<file path="config.mk">
export PLATFORM = ihp-sg13g2
export DESIGN_NAME = uart_tx_fifo_drain_flat
export DESIGN_NICKNAME = d
export VERILOG_FILES = /design/src/rtl/uart_tx_fifo_drain_if.sv /design/src/rtl/uart_tx_fifo_drain.sv /design/src/flat_wrapper.sv
export SDC_FILE = /design/constraint.sdc
export NUM_CORES = 1
export LEC_CHECK = 0
export BUFFER_PORTS_ARGS = -buffer_cell sg13g2_buf_2
export CORE_MARGIN = 30
export CORE_UTILIZATION = 40
export CTS_BUF_LIST = sg13g2_buf_4 sg13g2_buf_8
export DETAILED_ROUTE_END_ITERATION = 10
export PLACE_DENSITY = 0.63
export REMOVE_ABC_BUFFERS = 1
export SYNTH_ARGS = -nofsm -noshare
export SYNTH_HDL_FRONTEND = slang
export SYNTH_SLANG_ARGS = --single-unit
</file>
<file path="constraint.sdc">
create_clock -name i_clk -period 2.4 [get_ports i_clk]
set_clock_uncertainty 0.15 [all_clocks]
set_input_delay 0.48 -clock i_clk [delete_from_list [all_inputs] [get_ports i_clk]]
set_output_delay 0.48 -clock i_clk [all_outputs]
set_load 0.03 [all_outputs]
</file>
<file path="src/rtl/uart_tx_fifo_drain_if.sv">
// Read-port handshake between an async FIFO (first-word-fall-through) and the UART drain.
// The FIFO side presents empty/data; the drain side returns a one-cycle read-increment pulse per pop.
interface uart_tx_fifo_drain_if #(
  parameter int DATA_W = 8
);
  logic              i_fifo_empty;
  logic [DATA_W-1:0] i_fifo_data;
  logic              o_fifo_rinc;

  modport master (
    output i_fifo_empty,
    output i_fifo_data,
    input  o_fifo_rinc
  );

  modport slave (
    input  i_fifo_empty,
    input  i_fifo_data,
    output o_fifo_rinc
  );
endinterface

</file>
<file path="src/rtl/uart_tx_fifo_drain.sv">
// UART transmitter draining a FWFT FIFO read port: pops a word whenever the FIFO is non-empty
// and serialises it as start, LSB-first data, optional parity and stop bits.
module uart_tx_fifo_drain #(
  parameter int DATA_W    = 8,
  parameter int PRESC_W   = 6,
  parameter int STOP_BITS = 1
) (
  input  logic               i_clk,
  input  logic               i_rstn,
  uart_tx_fifo_drain_if.slave fifo,
  input  logic               i_par_en,
  input  logic               i_par_typ,
  input  logic [PRESC_W-1:0] i_prescale,
  output logic               o_tx,
  output logic               o_busy
);

  localparam int IDX_W = $clog2(DATA_W) + 1;

  typedef enum logic [2:0] {
    S_IDLE,
    S_START,
    S_DATA,
    S_PARITY,
    S_STOP
  } state_t;

  state_t             state_q, state_d;
  logic [DATA_W-1:0]  shreg_q, shreg_d;
  logic               par_en_q, par_en_d;
  logic               par_bit_q, par_bit_d;
  logic [PRESC_W-1:0] presc_q, presc_d;
  logic [PRESC_W-1:0] cnt_q, cnt_d;
  logic [IDX_W-1:0]   idx_q, idx_d;
  logic               tx_q, tx_d;
  logic               busy_q, busy_d;

  logic               pop;
  logic               bit_end;
  logic               last_data;
  logic               last_stop;

  // Even parity is the XOR of the word; odd parity inverts it.
  function automatic logic parity_bit(input logic [DATA_W-1:0] d, input logic odd);
    return (^d) ^ odd;
  endfunction

  function automatic logic [PRESC_W-1:0] clamp_presc(input logic [PRESC_W-1:0] p);
    return (p == '0) ? PRESC_W'(1) : p;
  endfunction

  assign bit_end   = (cnt_q == (presc_q - PRESC_W'(1)));
  assign last_data = (idx_q == IDX_W'(DATA_W - 1));
  assign last_stop = (idx_q == IDX_W'(STOP_BITS - 1));

  always_comb begin
    state_d   = state_q;
    shreg_d   = shreg_q;
    par_en_d  = par_en_q;
    par_bit_d = par_bit_q;
    presc_d   = presc_q;
    cnt_d     = bit_end ? '0 : cnt_q + PRESC_W'(1);
    idx_d     = idx_q;
    tx_d      = tx_q;
    busy_d    = busy_q;
    pop       = 1'b0;

    case (state_q)
      S_IDLE: begin
        cnt_d = '0;
        idx_d = '0;
        tx_d  = 1'b1;
        if (!fifo.i_fifo_empty) begin
          pop = 1'b1;
        end
      end

      S_START: begin
        if (bit_end) begin
          state_d = S_DATA;
          idx_d   = '0;
          tx_d    = shreg_q[0];
        end
      end

      // The shift register keeps the bit on the line at index 0; it shifts as each bit ends.
      S_DATA: begin
        if (bit_end) begin
          if (last_data) begin
            idx_d = '0;
            if (par_en_q) begin
              state_d = S_PARITY;
              tx_d    = par_bit_q;
            end else begin
              state_d = S_STOP;
              tx_d    = 1'b1;
            end
          end else begin
            idx_d   = idx_q + IDX_W'(1);
            shreg_d = shreg_q >> 1;
            tx_d    = shreg_q[1];
          end
        end
      end

      S_PARITY: begin
        if (bit_end) begin
          state_d = S_STOP;
          idx_d   = '0;
          tx_d    = 1'b1;
        end
      end

      S_STOP: begin
        if (bit_end) begin
          if (last_stop) begin
            if (!fifo.i_fifo_empty) begin
              pop = 1'b1;
            end else begin
              state_d = S_IDLE;
              busy_d  = 1'b0;
              tx_d    = 1'b1;
            end
          end else begin
            idx_d = idx_q + IDX_W'(1);
          end
        end
      end

      default: begin
        state_d = S_IDLE;
        busy_d  = 1'b0;
        tx_d    = 1'b1;
      end
    endcase

    // A pop captures the word and the line configuration for the whole frame.
    if (pop) begin
      state_d   = S_START;
      shreg_d   = fifo.i_fifo_data;
      par_en_d  = i_par_en;
      par_bit_d = parity_bit(fifo.i_fifo_data, i_par_typ);
      presc_d   = clamp_presc(i_prescale);
      cnt_d     = '0;
      idx_d     = '0;
      tx_d      = 1'b0;
      busy_d    = 1'b1;
    end
  end

  always_ff @(posedge i_clk or negedge i_rstn) begin
    if (!i_rstn) begin
      state_q   <= S_IDLE;
      shreg_q   <= '0;
      par_en_q  <= 1'b0;
      par_bit_q <= 1'b0;
      presc_q   <= '0;
      cnt_q     <= '0;
      idx_q     <= '0;
      tx_q      <= 1'b1;
      busy_q    <= 1'b0;
    end else begin
      state_q   <= state_d;
      shreg_q   <= shreg_d;
      par_en_q  <= par_en_d;
      par_bit_q <= par_bit_d;
      presc_q   <= presc_d;
      cnt_q     <= cnt_d;
      idx_q     <= idx_d;
      tx_q      <= tx_d;
      busy_q    <= busy_d;
    end
  end

  // The strobe is combinational, so it must be masked while reset holds the FSM in IDLE.
  assign fifo.o_fifo_rinc = pop & i_rstn;
  assign o_tx             = tx_q;
  assign o_busy           = busy_q;

endmodule

</file>
<file path="src/flat_wrapper.sv">
// flat-port wrapper written by rule: the top's interface ports become plain ports
module uart_tx_fifo_drain_flat 
#(
  parameter int DATA_W    = 8,
  parameter int PRESC_W   = 6,
  parameter int STOP_BITS = 1
)
  (i_clk, i_rstn, i_par_en, i_par_typ, i_prescale, o_tx, o_busy, fifo_i_fifo_empty, fifo_i_fifo_data, fifo_o_fifo_rinc);
  uart_tx_fifo_drain_if #(.DATA_W(DATA_W)) fifo_i ();
  input  logic i_clk;
  input  logic i_rstn;
  input  logic i_par_en;
  input  logic i_par_typ;
  input  logic [PRESC_W-1:0] i_prescale;
  output logic o_tx;
  output logic o_busy;
  input wire logic [$bits(fifo_i.i_fifo_empty)-1:0] fifo_i_fifo_empty;
  input wire logic [$bits(fifo_i.i_fifo_data)-1:0] fifo_i_fifo_data;
  output wire logic [$bits(fifo_i.o_fifo_rinc)-1:0] fifo_o_fifo_rinc;
  assign fifo_i.i_fifo_empty = fifo_i_fifo_empty;
  assign fifo_i.i_fifo_data = fifo_i_fifo_data;
  assign fifo_o_fifo_rinc = fifo_i.o_fifo_rinc;
  uart_tx_fifo_drain #(.DATA_W(DATA_W), .PRESC_W(PRESC_W), .STOP_BITS(STOP_BITS)) u_core (.i_clk(i_clk), .i_rstn(i_rstn), .fifo(fifo_i), .i_par_en(i_par_en), .i_par_typ(i_par_typ), .i_prescale(i_prescale), .o_tx(o_tx), .o_busy(o_busy));
endmodule
</file>
-- Word-level counts from Yosys, hierarchy flattened
Index checks and enable logic that the tools add are counted.
- bits in registers: 31
- bits in latches: 0
- RAM bits: 0
- bits in read-only memories: 0
- input port bits: 19
- output and inout bits: 3
- word-level logic and storage cells: 90
- memories kept: 0
- add/sub/neg operators: 3
- multiply operators: 0
- divide/modulo/power cells: 0
- $lt $le $gt $ge: 0
- equality and inequality tests: 18
- shift operators: 0
- multiplexer cells: 44
- bitwise gates (word level): 2
- reductions and logical operators: 14
- operators by type and width (cell ; number):
    8-bit 2-to-1 mux ; 4
    3-bit 2-to-1 mux ; 9
    4-bit 2-to-1 mux ; 6
    6-bit 2-to-1 mux ; 4
    3-bit by 1-bit inequality test with 1-bit output, second input constant ; 7
    1-bit 2-to-1 mux ; 16
    4-bit case mux with 4 select lines ; 1
    3-bit case mux with 5 select lines ; 1
    8-bit AND reduction ; 1
    8-bit XOR reduction ; 1
    6-bit by 1-bit adder with 6-bit output, second input constant ; 1
    3-bit by 2-bit equality test with 1-bit output, second input constant ; 2
    6-bit equality test ; 1
    6-bit zero test ; 1
    2-bit by 1-bit inequality test with 1-bit output, second input constant ; 3
    3-bit by 2-bit inequality test with 1-bit output, second input constant ; 2
    6-bit AND reduction ; 1
    6-bit by 1-bit subtractor with 6-bit output, second input constant ; 1
    5-bit AND reduction ; 1
    5-bit nonzero test ; 1
    4-bit by 1-bit adder with 4-bit output, second input constant ; 1
    4-bit by 3-bit equality test with 1-bit output, second input constant ; 1
    4-bit zero test ; 1
    1-bit case mux with 2 select lines ; 2
    other kinds (11) ; 12

-- Depth between registers and ports, before layout
Gate-level depths: netlist of run 1.
- depth in word-level cells: 6
- mapped depth: 8
- gate-level depth less buffers: 6

-- Worst setup path after synthesis of run 1
OpenSTA, ideal clock, no wires.
- path type: flip-flop to output port
- start: register u_core.cnt_q[5]
- end: output fifo_o_fifo_rinc
- arrival: 1538 ps
- data required time: 1770 ps
- setup slack: 232 ps
- cell stages (with the launch flop): 8
- buffers on the path: 1
- cells stage by stage: dfrbpq_1 -> xor2_1 -> mux2_1 -> nand4_1 -> a221oi_1 -> nor2_2 -> buf_4 -> nor2_1
- word-level cells in the longest chain between the ends: 4
- ends and longest elaborated chain (what ; line ; source):
    start, declared ; uart_tx_fifo_drain.sv:33 ; logic [PRESC_W-1:0] cnt_q, cnt_d;
    start signal, assigned ; uart_tx_fifo_drain.sv:168 ; cnt_q <= cnt_d;
    6-bit equality test ; uart_tx_fifo_drain.sv:52 ; assign bit_end = (cnt_q == (presc_q - PRESC_W'(1)));
    1-bit 2-to-1 mux ; uart_tx_fifo_drain.sv:115 ; if (bit_end) begin
    1-bit case mux with 2 select lines ; uart_tx_fifo_drain.sv:68 ; case (state_q)
    1-bit AND ; uart_tx_fifo_drain.sv:176 ; assign fifo.o_fifo_rinc = pop & i_rstn;
    end, declared ; flat_wrapper.sv:19 ; output wire logic [$bits(fifo_i.o_fifo_rinc)-1:0] fifo_o_fifo_rinc;
No other way between the ends.

-- Worst setup path after layout of run 1
- start: register u_core.cnt_q[4]
- end: output fifo_o_fifo_rinc
The elaborated chain is that of the path after synthesis.

==> flow_metrics.py, run 1 <==
metrics = {
    "routing": {
        "drtIter0Drc": 91,
        "vias": 1607,
        "drt_first_pass_iters": 4,
        "avgRoutedWirePerCell_um": 24.27,
        "viasPerCell": 6.428,
        "totalWireLength_um": 6067,
        "drc_errors": 0,
        "ant_nets": 0,
    },
    "yosys": {
        "netlist.area_leader.share_pct": 44.08,
        "syn_avg_cell_area_um2": 16.18,
        "yosys-top-cells-area": "dfrbpq_1, mux2_1, o21ai_1",
        "synth_seq_area_share_pct": 44.08,
        "synth_area_um2": 3446,
        "ys_types": 27,
        "syn-instance-count": 213,
        "ys_ff_latch": 31,
        "synth_warnings": 1,
        "synth-main-ff-cell": "dfrbpq_1",
        "synth_top_area_cell": "dfrbpq_1",
    },
    "min_path": {
        "hold_end": "u_core.cnt_q[0]$_DFF_PN0_",
        "hold_start": "u_core.cnt_q[0]$_DFF_PN0_",
        "hold_depth": 1,
        "hp-class": "reg2reg",
    },
    "timing": {
        "slew_headroom_pct": 88.15,
        "worst_slack_ps": 167.4,
        "fin_tns_setup_ps": 0,
        "drv_fanout": 0,
        "slew_viol_final": 0,
        "setup_viol": 0,
        "whs_ps": 173.0,
        "tightestPinTransition_ps": 297.1,
        "finalCritPeriodShare_pct": 93.02,
        "rsz0062_at_grt": "false",
        "max_freq_ghz": 0.4479,
        "finalHoldViolations": 0,
        "finalCriticalPeriod_ps": 2233,
    },
    "power_and_ir_drop": {
        "switching_share_pct": 14.04,
        "p_total_uw": 967.9,
        "comb_power_share_pct": 3.6,
        "p_clk_share_pct": 26.5,
        "p_leak_uw": 0.3006,
        "netSwitchingPower_uw": 135.9,
        "ir_worst_vdd_v": 0.002894,
        "p_seq_share_pct": 69.9,
        "p_per_area_nw_per_um2": 254.0,
        "p_int_uw": 831.7,
    },
    "clock_network": {
        "cts_setup_buffers": 0,
        "clock_latency_ps": 220,
        "cts_tree": "built",
        "cts-root-buf": "buf_4",
        "clockBufferDepth": 2,
        "cts-resized-gates": 0,
        "cts_sinks": 31,
        "ctsHoldBuffers": 0,
        "h-tree-depth": 3,
        "numCtsBuffers": 9,
        "cts.clk_slew.worst_paths_ps": 40,
    },
    "global_routing": {
        "grt_pass1_wl_um": 9813,
        "grt_use_total_pct": 3.707,
        "antenna_found_initial": 0,
        "grt-ovfl-total": 0,
        "grt_max_degree": 9,
        "grt_pass1_vias": 1638,
    },
    "cells_and_area": {
        "finalNetCount": 270,
        "syn_to_final_growth_pct": 10.58,
        "stdcell_count": 250,
        "multi_input_area_um2": 1800,
        "diodes": 0,
        "drive_gt1_share_pct": 12.80,
        "fill_cells": 504,
        "ff_latch_area_um2": 1519,
    },
    "worst_setup_path": {
        "worstSetupPathType": "reg2out",
        "r2r_end": "u_core.shreg_q[3]$_DFFE_PN0P_",
        "cp-end-kind": "primary output",
        "arrival_ps": 1600,
        "ff2ff_setup_slack_ps": 500,
        "startpoint_type": "register",
        "crit_fanout": 8,
        "r2r-start": "u_core.presc_q[1]$_DFFE_PN0P_",
        "reg2reg_depth": 7,
        "worstPathRequired_ps": 1770,
    },
    "place": {
        "place_inst": 240,
        "io_buffers": 21,
        "place_hpwl_um": 4638,
        "dp_slack_ps": 417.2,
        "gp_congestion": 0.5000,
    },
    "die": {
        "coreArea_um2": 8361,
        "io_pins": 22,
        "die_h_um": 152.8,
        "dieWidth_um": 152.8,
        "tap_cells": 0,
        "start_util_pct": 41.21,
        "die-area_um2": 23350,
        "std_cell_rows": 24,
    },
    "run": {
        "maxCapViolCount": 0,
    },
    "run_status": {
        "outcome": "finished clean",
    },
}
==> critical path, cell delays in order (launching register included) <==
cell	delay (ps)
dfrbpq_1	240
nor2b_1	130
mux2_1	110
nand4_1	270
a221oi_1	260
nor2_2	160
nor2_1	80
buf_2	130
==> through the flow <==
step / cell area [um^2] / utilization, %
final: 3810 / 45.57
after global routing: 3810 / 45.57
after detailed placement: 3674 / 43.95
after global placement: 3674 / 43.95
after CTS: 3810 / 45.57
after floorplan: 3395 / -
==> flip-flops by register name, indices dropped and copies added, names as in the netlist <==
signal / cells
u_core.par_bit_q: 1
u_core.state_q: 3
u_core.idx_q: 4
u_core.shreg_q: 8
u_core.o_busy: 1
u_core.presc_q: 6
u_core.cnt_q: 6
u_core.par_en_q: 1
u_core.o_tx: 1
==> synth_stat cells (3+ instances only) <==
master	instances
nand3_1	14
or2_1	3
a21o_1	3
nor3_1	4
xnor2_1	9
a21oi_1	10
xor2_1	7
nand2_1	18
buf_1	5
o21ai_1	17
nor2b_1	7
dfrbpq_1	31
nand3b_1	3
inv_1	14
a221oi_1	7
nor2_1	17
nand4_1	5
or4_1	5
mux2_1	21
==> layout by cell type (no fill, tap or decap), types with 10 or more instances in the layout <==
cell type	netlist	layout
a21oi_1	10	10
buf_1	5	11
buf_2	0	22
dfrbpq_1	31	31
inv_1	14	15
mux2_1	21	21
nand2_1	18	18
nand3_1	14	14
nor2_1	17	17
o21ai_1	17	17
==> area by class of cell <==
cell class / count / area share [%]
Timing Repair Buffer: 33 / 7.333
Clock inverter: 1 / 0.1429
Sequential cell: 31 / 39.86
Inverter: 14 / 2.000
Multi-Input combinational cell: 162 / 47.24
Clock buffer: 9 / 3.429
==> kinds of logic (layout without fill, tap and decap cells) <==
| family | count (synthesis) | count (layout) | share of synthesized area [%] |
|---|---|---|---|
| DFF | 31 | 31 | 44.08 |
| and+or+nand+nor | 86 | 86 | 22.64 |
| buffers and inverters | 20 | 57 | 3.686 |
| xor gates and xnor gates | 16 | 16 | 6.741 |
| muxes | 21 | 21 | 11.06 |
| AOI/OAI and AO/OA | 39 | 39 | 11.79 |
==> how the worst max path moves through the flow <==
stage / from / end / slack (ps) / cells after the start
floorplan: u_core.cnt_q[5]$_DFF_PN0_ / fifo_o_fifo_rinc / 230 / 6
global placement: u_core.cnt_q[5]$_DFF_PN0_ / fifo_o_fifo_rinc / 430 / 7
detailed placement: u_core.cnt_q[4]$_DFF_PN0_ / fifo_o_fifo_rinc / 420 / 7
CTS: u_core.cnt_q[4]$_DFF_PN0_ / fifo_o_fifo_rinc / 160 / 7
global route: u_core.cnt_q[4]$_DFF_PN0_ / fifo_o_fifo_rinc / 0.2 / 7
finish: u_core.cnt_q[4]$_DFF_PN0_ / fifo_o_fifo_rinc / 170 / 7
==> routing by layer <==
metal	up-vias	wire length (um)	GRT usage, %
Metal4	0	175	0
Metal1	850	-	-
Metal3	36	2971	6.387
Metal2	721	2920	8.670
Metal5	-	0	0
==> power by group through the flow <==
stage                     clock, uW  combinational [uW]  sequential (uW)
after global routing            285                38.3              676
final                           256                34.7              677
after detailed placement          0                35.2              684
after global placement            0                35.3              684
after floorplan                   0                13.2              684
after CTS                       265                35.4              677
Power figures use the tool's default switching activity.
==> run 2: changes to the inputs <==
--- a/config.mk
+++ b/config.mk
@@ -6,12 +6,12 @@
 export NUM_CORES = 1
 export LEC_CHECK = 0
 export BUFFER_PORTS_ARGS = -buffer_cell sg13g2_buf_2
+export CAP_MARGIN = 0
 export CORE_MARGIN = 30
 export CORE_UTILIZATION = 40
 export CTS_BUF_LIST = sg13g2_buf_4 sg13g2_buf_8
 export DETAILED_ROUTE_END_ITERATION = 10
 export PLACE_DENSITY = 0.63
-export REMOVE_ABC_BUFFERS = 1
 export SYNTH_ARGS = -nofsm -noshare
 export SYNTH_HDL_FRONTEND = slang
 export SYNTH_SLANG_ARGS = --single-unit
==> run 2 against run 1 <==
Against the previous run: global-route usage about the same; sequential cell count stayed put; register-to-register slack is essentially flat; via count shrank 2.1%; routed wire length rose by 0.58%; combinational power about the same; maximum frequency grew 0.82%; hold slack barely moved; largest power group unchanged; sequential share of layout area up 0.076 points; worst setup slack better by 18 ps; final cell count is 0.40% lower; non-clock buffer count shrank 1.
==> flow_metrics.py, run 2 (same netlist as run 1, synthesis figures left out) <==
metrics = {
    "run_status": {
        "outcome": "finished clean",
    },
    "cells_and_area": {
        "regMostFlops": "u_core.shreg_q",
        "finish.utilization_pct": 45.49,
        "layout_commonest_cell": "dfrbpq_1",
        "layout_common_cells": "dfrbpq_1, buf_2, mux2_1",
        "fin_area_um2": 3803,
        "diodes": 0,
        "largest_register_ffs": 8,
        "syn_to_final_growth_pct": 10.37,
        "fill_cells": 508,
        "finalNetCount": 269,
        "reg_top3": "u_core.shreg_q (8), u_core.cnt_q (6), u_core.presc_q (6)",
        "drive_gt1_share_pct": 12.85,
        "stdcell_count": 249,
    },
    "routing": {
        "drtIter0Drc": 62,
        "ant_nets": 0,
        "totalWireLength_um": 6102,
        "avgRoutedWirePerCell_um": 24.51,
        "drc_errors": 0,
        "vias": 1574,
        "viasPerCell": 6.321,
        "drt_first_pass_iters": 4,
    },
    "worst_setup_path": {
        "crit_end": "fifo_o_fifo_rinc",
        "ff2ff_setup_slack_ps": 500,
        "arrival_ps": 1580,
        "worstPathRequired_ps": 1770,
        "cp-end-kind": "primary output",
        "r2r-start": "u_core.presc_q[0]$_DFFE_PN0P_",
        "reg2reg_depth": 7,
        "r2r_end": "u_core.par_bit_q$_DFFE_PN0P_",
        "critPathLaunch": "u_core.presc_q[0]$_DFFE_PN0P_",
        "startpoint_type": "register",
        "worstSetupPathType": "reg2out",
        "crit_fanout": 8,
    },
    "power_and_ir_drop": {
        "p_leak_uw": 0.3004,
        "p_total_uw": 976.3,
        "ir_worst_vdd_v": 0.002004,
        "p_per_area_nw_per_um2": 256.7,
    },
    "die": {
        "std_cell_rows": 24,
        "tap_cells": 0,
        "die_h_um": 152.8,
        "start_util_pct": 41.21,
        "die-area_um2": 23350,
        "io_pins": 22,
        "coreArea_um2": 8361,
        "dieWidth_um": 152.8,
    },
    "timing": {
        "setup_viol": 0,
        "max_freq_ghz": 0.4516,
        "slew_viol_final": 0,
        "drv_fanout": 0,
        "finalCriticalPeriod_ps": 2214,
        "tightestPinTransition_ps": 315.4,
        "slew_headroom_pct": 87.42,
        "finalHoldViolations": 0,
        "rsz0062_at_grt": "false",
        "fin_tns_setup_ps": 0,
        "finalCritPeriodShare_pct": 92.27,
    },
    "clock_network": {
        "cts.clk_slew.worst_paths_ps": 40,
        "cts-resized-gates": 0,
        "cts_tree": "built",
        "clock_latency_ps": 220,
        "cts-root-buf": "buf_4",
        "numCtsBuffers": 9,
        "clockBufferDepth": 2,
        "h-tree-depth": 3,
        "cts_sinks": 31,
    },
    "global_routing": {
        "grt_max_degree": 9,
        "grt-ovfl-total": 0,
        "grt_pass1_wl_um": 9669,
        "grt_pass1_vias": 1623,
        "antenna_found_initial": 0,
        "grt_use_total_pct": 3.715,
    },
    "place": {
        "place_area_um2": 3667,
        "gp_congestion": 0.4977,
        "place_inst": 239,
        "place_hpwl_um": 4719,
        "io_buffers": 21,
    },
    "run": {
        "maxCapViolCount": 0,
    },
    "min_path": {
        "hp-class": "reg2reg",
    },
    "yosys": {
        "synth_nets": 232,
    },
}
==> run 2: how the worst min path moves through the flow <==
stage	slack, ps	endpoint	from	cells past startpoint
after floorplan	130	u_core.cnt_q[0]$_DFF_PN0_	u_core.cnt_q[0]$_DFF_PN0_	1
after global placement	160	u_core.cnt_q[0]$_DFF_PN0_	u_core.cnt_q[0]$_DFF_PN0_	1
after detailed placement	160	u_core.cnt_q[0]$_DFF_PN0_	u_core.cnt_q[0]$_DFF_PN0_	1
after CTS	170	u_core.cnt_q[0]$_DFF_PN0_	u_core.cnt_q[0]$_DFF_PN0_	1
after global routing	190	u_core.presc_q[5]$_DFFE_PN0P_	u_core.presc_q[5]$_DFFE_PN0P_	1
final	170	u_core.cnt_q[0]$_DFF_PN0_	u_core.cnt_q[0]$_DFF_PN0_	1
==> run 2: area by class of cell <==
type	instances	area [um^2]	area share, %
clock buffers	9	130.6	3.435
repair buffers	32	272.2	7.156
clock inverters	1	5.443	0.1431
inverters	14	76.20	2.004
multi-input cells	162	1800	47.33
flip-flops and latches	31	1519	39.93
==> run 2: per-layer routing <==
metal	up-vias	global-route usage [%]	wire length [um]
Metal5	-	0	0
Metal1	851	-	-
Metal4	0	0	84
Metal3	20	6.581	3099
Metal2	703	8.459	2918
==> run 2: through the flow <==
stage	worst slack [ps]	hold slack (ps)
floorplan	232.1	127.0
global placement	444.1	159.4
detailed placement	424.5	161.7
CTS	176.9	174.2
global route	12.85	192.6
finish	185.6	172.6
==> run 2: worst max-delay path, cell delays in order (launching register included) <==
cell and delay [ps]:
dfrbpq_1 220, nor3_1 190, nand4_1 320, a221oi_1 260, nor2_2 160, nor2_1 80
buf_2 130
==> run 2: power breakdown <==
| part | total [uW] | internal (uW) | switching [uW] |
|---|---|---|---|
| registers | 676 | 676 | 0 |
| clock network | 265 | 138 | 127 |
| logic | 34.8 | 17.0 | 17.8 |
| total | 976 | 832 | 144 |
==> run 2: what timing repair did <==
item | in CTS | in global routing
setup endpoints to repair | 0 | 1
hold buffers | 0 | 0
setup buffers | 0 | 0
==> run 3: changes to the inputs <==
--- a/config.mk
+++ b/config.mk
@@ -12,6 +12,7 @@
 export CTS_BUF_LIST = sg13g2_buf_4 sg13g2_buf_8
 export DETAILED_ROUTE_END_ITERATION = 10
 export PLACE_DENSITY = 0.63
+export SETUP_SLACK_MARGIN = 0.2
 export SYNTH_ARGS = -nofsm -noshare
 export SYNTH_HDL_FRONTEND = slang
 export SYNTH_SLANG_ARGS = --single-unit
==> run 3 against run 2 <==
Against the previous run: maximum frequency increased by 6.8%; sequential share of layout area decreased by 0.15 points; core utilization increased by 0.17 points; count of clock-buffer cells in the layout unchanged; register-to-register slack improved by 100 ps; hold slack unchanged; critical endpoint unchanged.
==> flow_metrics.py, run 3 (same netlist as run 1, synthesis figures left out) <==
metrics = {
    "worst_setup_path": {
        "startpoint_type": "register",
        "cpMaxStageDelayCell": "nor4_1",
        "r2r-start": "u_core.presc_q[1]$_DFFE_PN0P_",
        "worstPathRequired_ps": 1770,
        "r2r_end": "u_core.shreg_q[4]$_DFFE_PN0P_",
        "cp-end-kind": "primary output",
        "crit_end": "fifo_o_fifo_rinc",
        "worstSetupPathType": "reg2out",
        "reg2reg_depth": 8,
        "crit_fanout": 8,
        "ff2ff_setup_slack_ps": 600,
        "critPathLaunch": "u_core.idx_q[0]$_DFFE_PN0P_",
        "worstPathCellList": "nor4_1, nand2_1, a221oi_1, nor2_2, nor2_1, buf_2",
        "arrival_ps": 1440,
        "slowest_delay_ps": 320,
    },
    "die": {
        "start_util_pct": 41.21,
        "dieWidth_um": 152.8,
        "io_pins": 22,
        "coreArea_um2": 8361,
        "die_h_um": 152.8,
        "std_cell_rows": 24,
        "die-area_um2": 23350,
        "tap_cells": 0,
    },
    "routing": {
        "viasPerCell": 6.267,
        "vias": 1573,
        "ant_nets": 0,
        "drtIter0Drc": 74,
        "drt_first_pass_iters": 4,
        "drc_errors": 0,
        "totalWireLength_um": 6107,
        "avgRoutedWirePerCell_um": 24.33,
    },
    "cells_and_area": {
        "finish.utilization_pct": 45.66,
        "fill_cells": 508,
        "ff_latch_area_um2": 1519,
        "largest_register_ffs": 8,
        "layout_common_cells": "dfrbpq_1, buf_2, mux2_1",
        "finalNetCount": 271,
        "regMostFlops": "u_core.shreg_q",
        "reg_top3": "u_core.shreg_q (8), u_core.cnt_q (6), u_core.presc_q (6)",
        "drive_gt1_share_pct": 12.75,
        "syn_to_final_growth_pct": 10.80,
        "diodes": 0,
        "layout_commonest_cell": "dfrbpq_1",
        "multi_input_area_um2": 1800,
    },
    "global_routing": {
        "grt_max_degree": 9,
        "grt_use_total_pct": 3.723,
        "globalRoutemetal2Util_pct": 8.498,
        "gr-usage-metal4_pct": 0,
        "grt_pass1_vias": 1636,
        "grt_pass1_wl_um": 9698,
        "grt-ovfl-total": 0,
        "grt.metal3_usage_pct": 6.581,
        "antenna_found_initial": 0,
        "busiest_layer": "Metal2",
    },
    "power_and_ir_drop": {
        "p_leak_uw": 0.2995,
        "p_per_area_nw_per_um2": 255.8,
        "ir_worst_vdd_v": 0.001683,
        "p_total_uw": 976.4,
    },
    "min_path": {
        "hold_depth": 1,
        "hp-class": "reg2reg",
    },
    "clock_network": {
        "cts_setup_buffers": 2,
        "h-tree-depth": 3,
        "clock_latency_ps": 220,
        "cts.clk_slew.worst_paths_ps": 40,
        "clockBufferDepth": 2,
        "cts-root-buf": "buf_4",
        "numCtsBuffers": 9,
        "cts-resized-gates": 0,
        "ctsHoldBuffers": 0,
        "cts_sinks": 31,
        "cts_tree": "built",
    },
    "run": {
        "maxCapViolCount": 0,
    },
    "timing": {
        "fin_tns_setup_ps": 0,
        "drv_fanout": 0,
        "setup_viol": 0,
        "finalCritPeriodShare_pct": 86.42,
        "max_freq_ghz": 0.4821,
        "rsz0062_at_grt": "false",
        "finalHoldViolations": 0,
        "tightestPinTransition_ps": 317.3,
        "slew_viol_final": 0,
        "finalCriticalPeriod_ps": 2074,
        "slew_headroom_pct": 87.35,
    },
    "yosys": {
        "synth_nets": 232,
    },
    "run_status": {
        "outcome": "finished clean",
    },
    "place": {
        "place_hpwl_um": 4719,
        "gp_congestion": 0.4977,
        "io_buffers": 21,
    },
}
## run 3: cell types whose count changed in the layout (fill, tap and decap cells not counted)
cell,previous run,this run
buf_1,10,12
## run 3: power breakdown
group          internal [uW]  total, uW  switching, uW
sequential               676        676              0
combinational           17.0       34.8           17.8
clock                    138        265            127
## run 3: cell type report
class	instances	share of cell area, %
Timing Repair Buffer	34	7.509
Clock inverter	1	0.1426
Inverter	14	1.996
Clock buffer	9	3.422
Multi-Input combinational cell	162	47.15
Sequential cell	31	39.78
## run 3: how the worst min path moves through the flow
stage | start | slack [ps] | end
after detailed placement | u_core.cnt_q[0]$_DFF_PN0_ | 160 | u_core.cnt_q[0]$_DFF_PN0_
final | u_core.cnt_q[0]$_DFF_PN0_ | 170 | u_core.cnt_q[0]$_DFF_PN0_
after floorplan | u_core.cnt_q[0]$_DFF_PN0_ | 130 | u_core.cnt_q[0]$_DFF_PN0_
after global placement | u_core.cnt_q[0]$_DFF_PN0_ | 160 | u_core.cnt_q[0]$_DFF_PN0_
after CTS | u_core.cnt_q[0]$_DFF_PN0_ | 170 | u_core.cnt_q[0]$_DFF_PN0_
after global routing | u_core.presc_q[5]$_DFFE_PN0P_ | 190 | u_core.presc_q[5]$_DFFE_PN0P_
## run 3: worst max-delay path, delay by kind of cell (launching register included)
kind | cells | cell delay (ps)
AOI/OAI and AO/OA | 1 | 160
buffers and inverters | 1 | 130
and+or+nand+nor | 4 | 700
DFF | 1 | 240
## run 3: layer usage
layer / share of wire, % / vias up / wire length (um)
Metal3: 51 / 18 / 3114
Metal2: 48 / 700 / 2910
Metal5: 0 / - / 0
Metal4: 1.3 / 0 / 82
Metal1: - / 855 / -
## run 3: stage by stage
| step | worst slack (ps) | hold WS (ps) | area, um^2 | instances |
|---|---|---|---|---|
| 6_report | 325.8 | 172.6 | 3818 | 251 |
| 5_1_grt | 203.6 | 192.6 | 3818 | 251 |
| 4_1_cts | 325.2 | 174.2 | 3818 | 251 |
| 3_5_place_dp | 424.5 | 161.7 | 3667 | 239 |
| 3_3_place_gp | 444.1 | 159.4 | 3667 | 239 |
| 2_1_floorplan | 232.1 | 127.0 | 3446 | 213 |
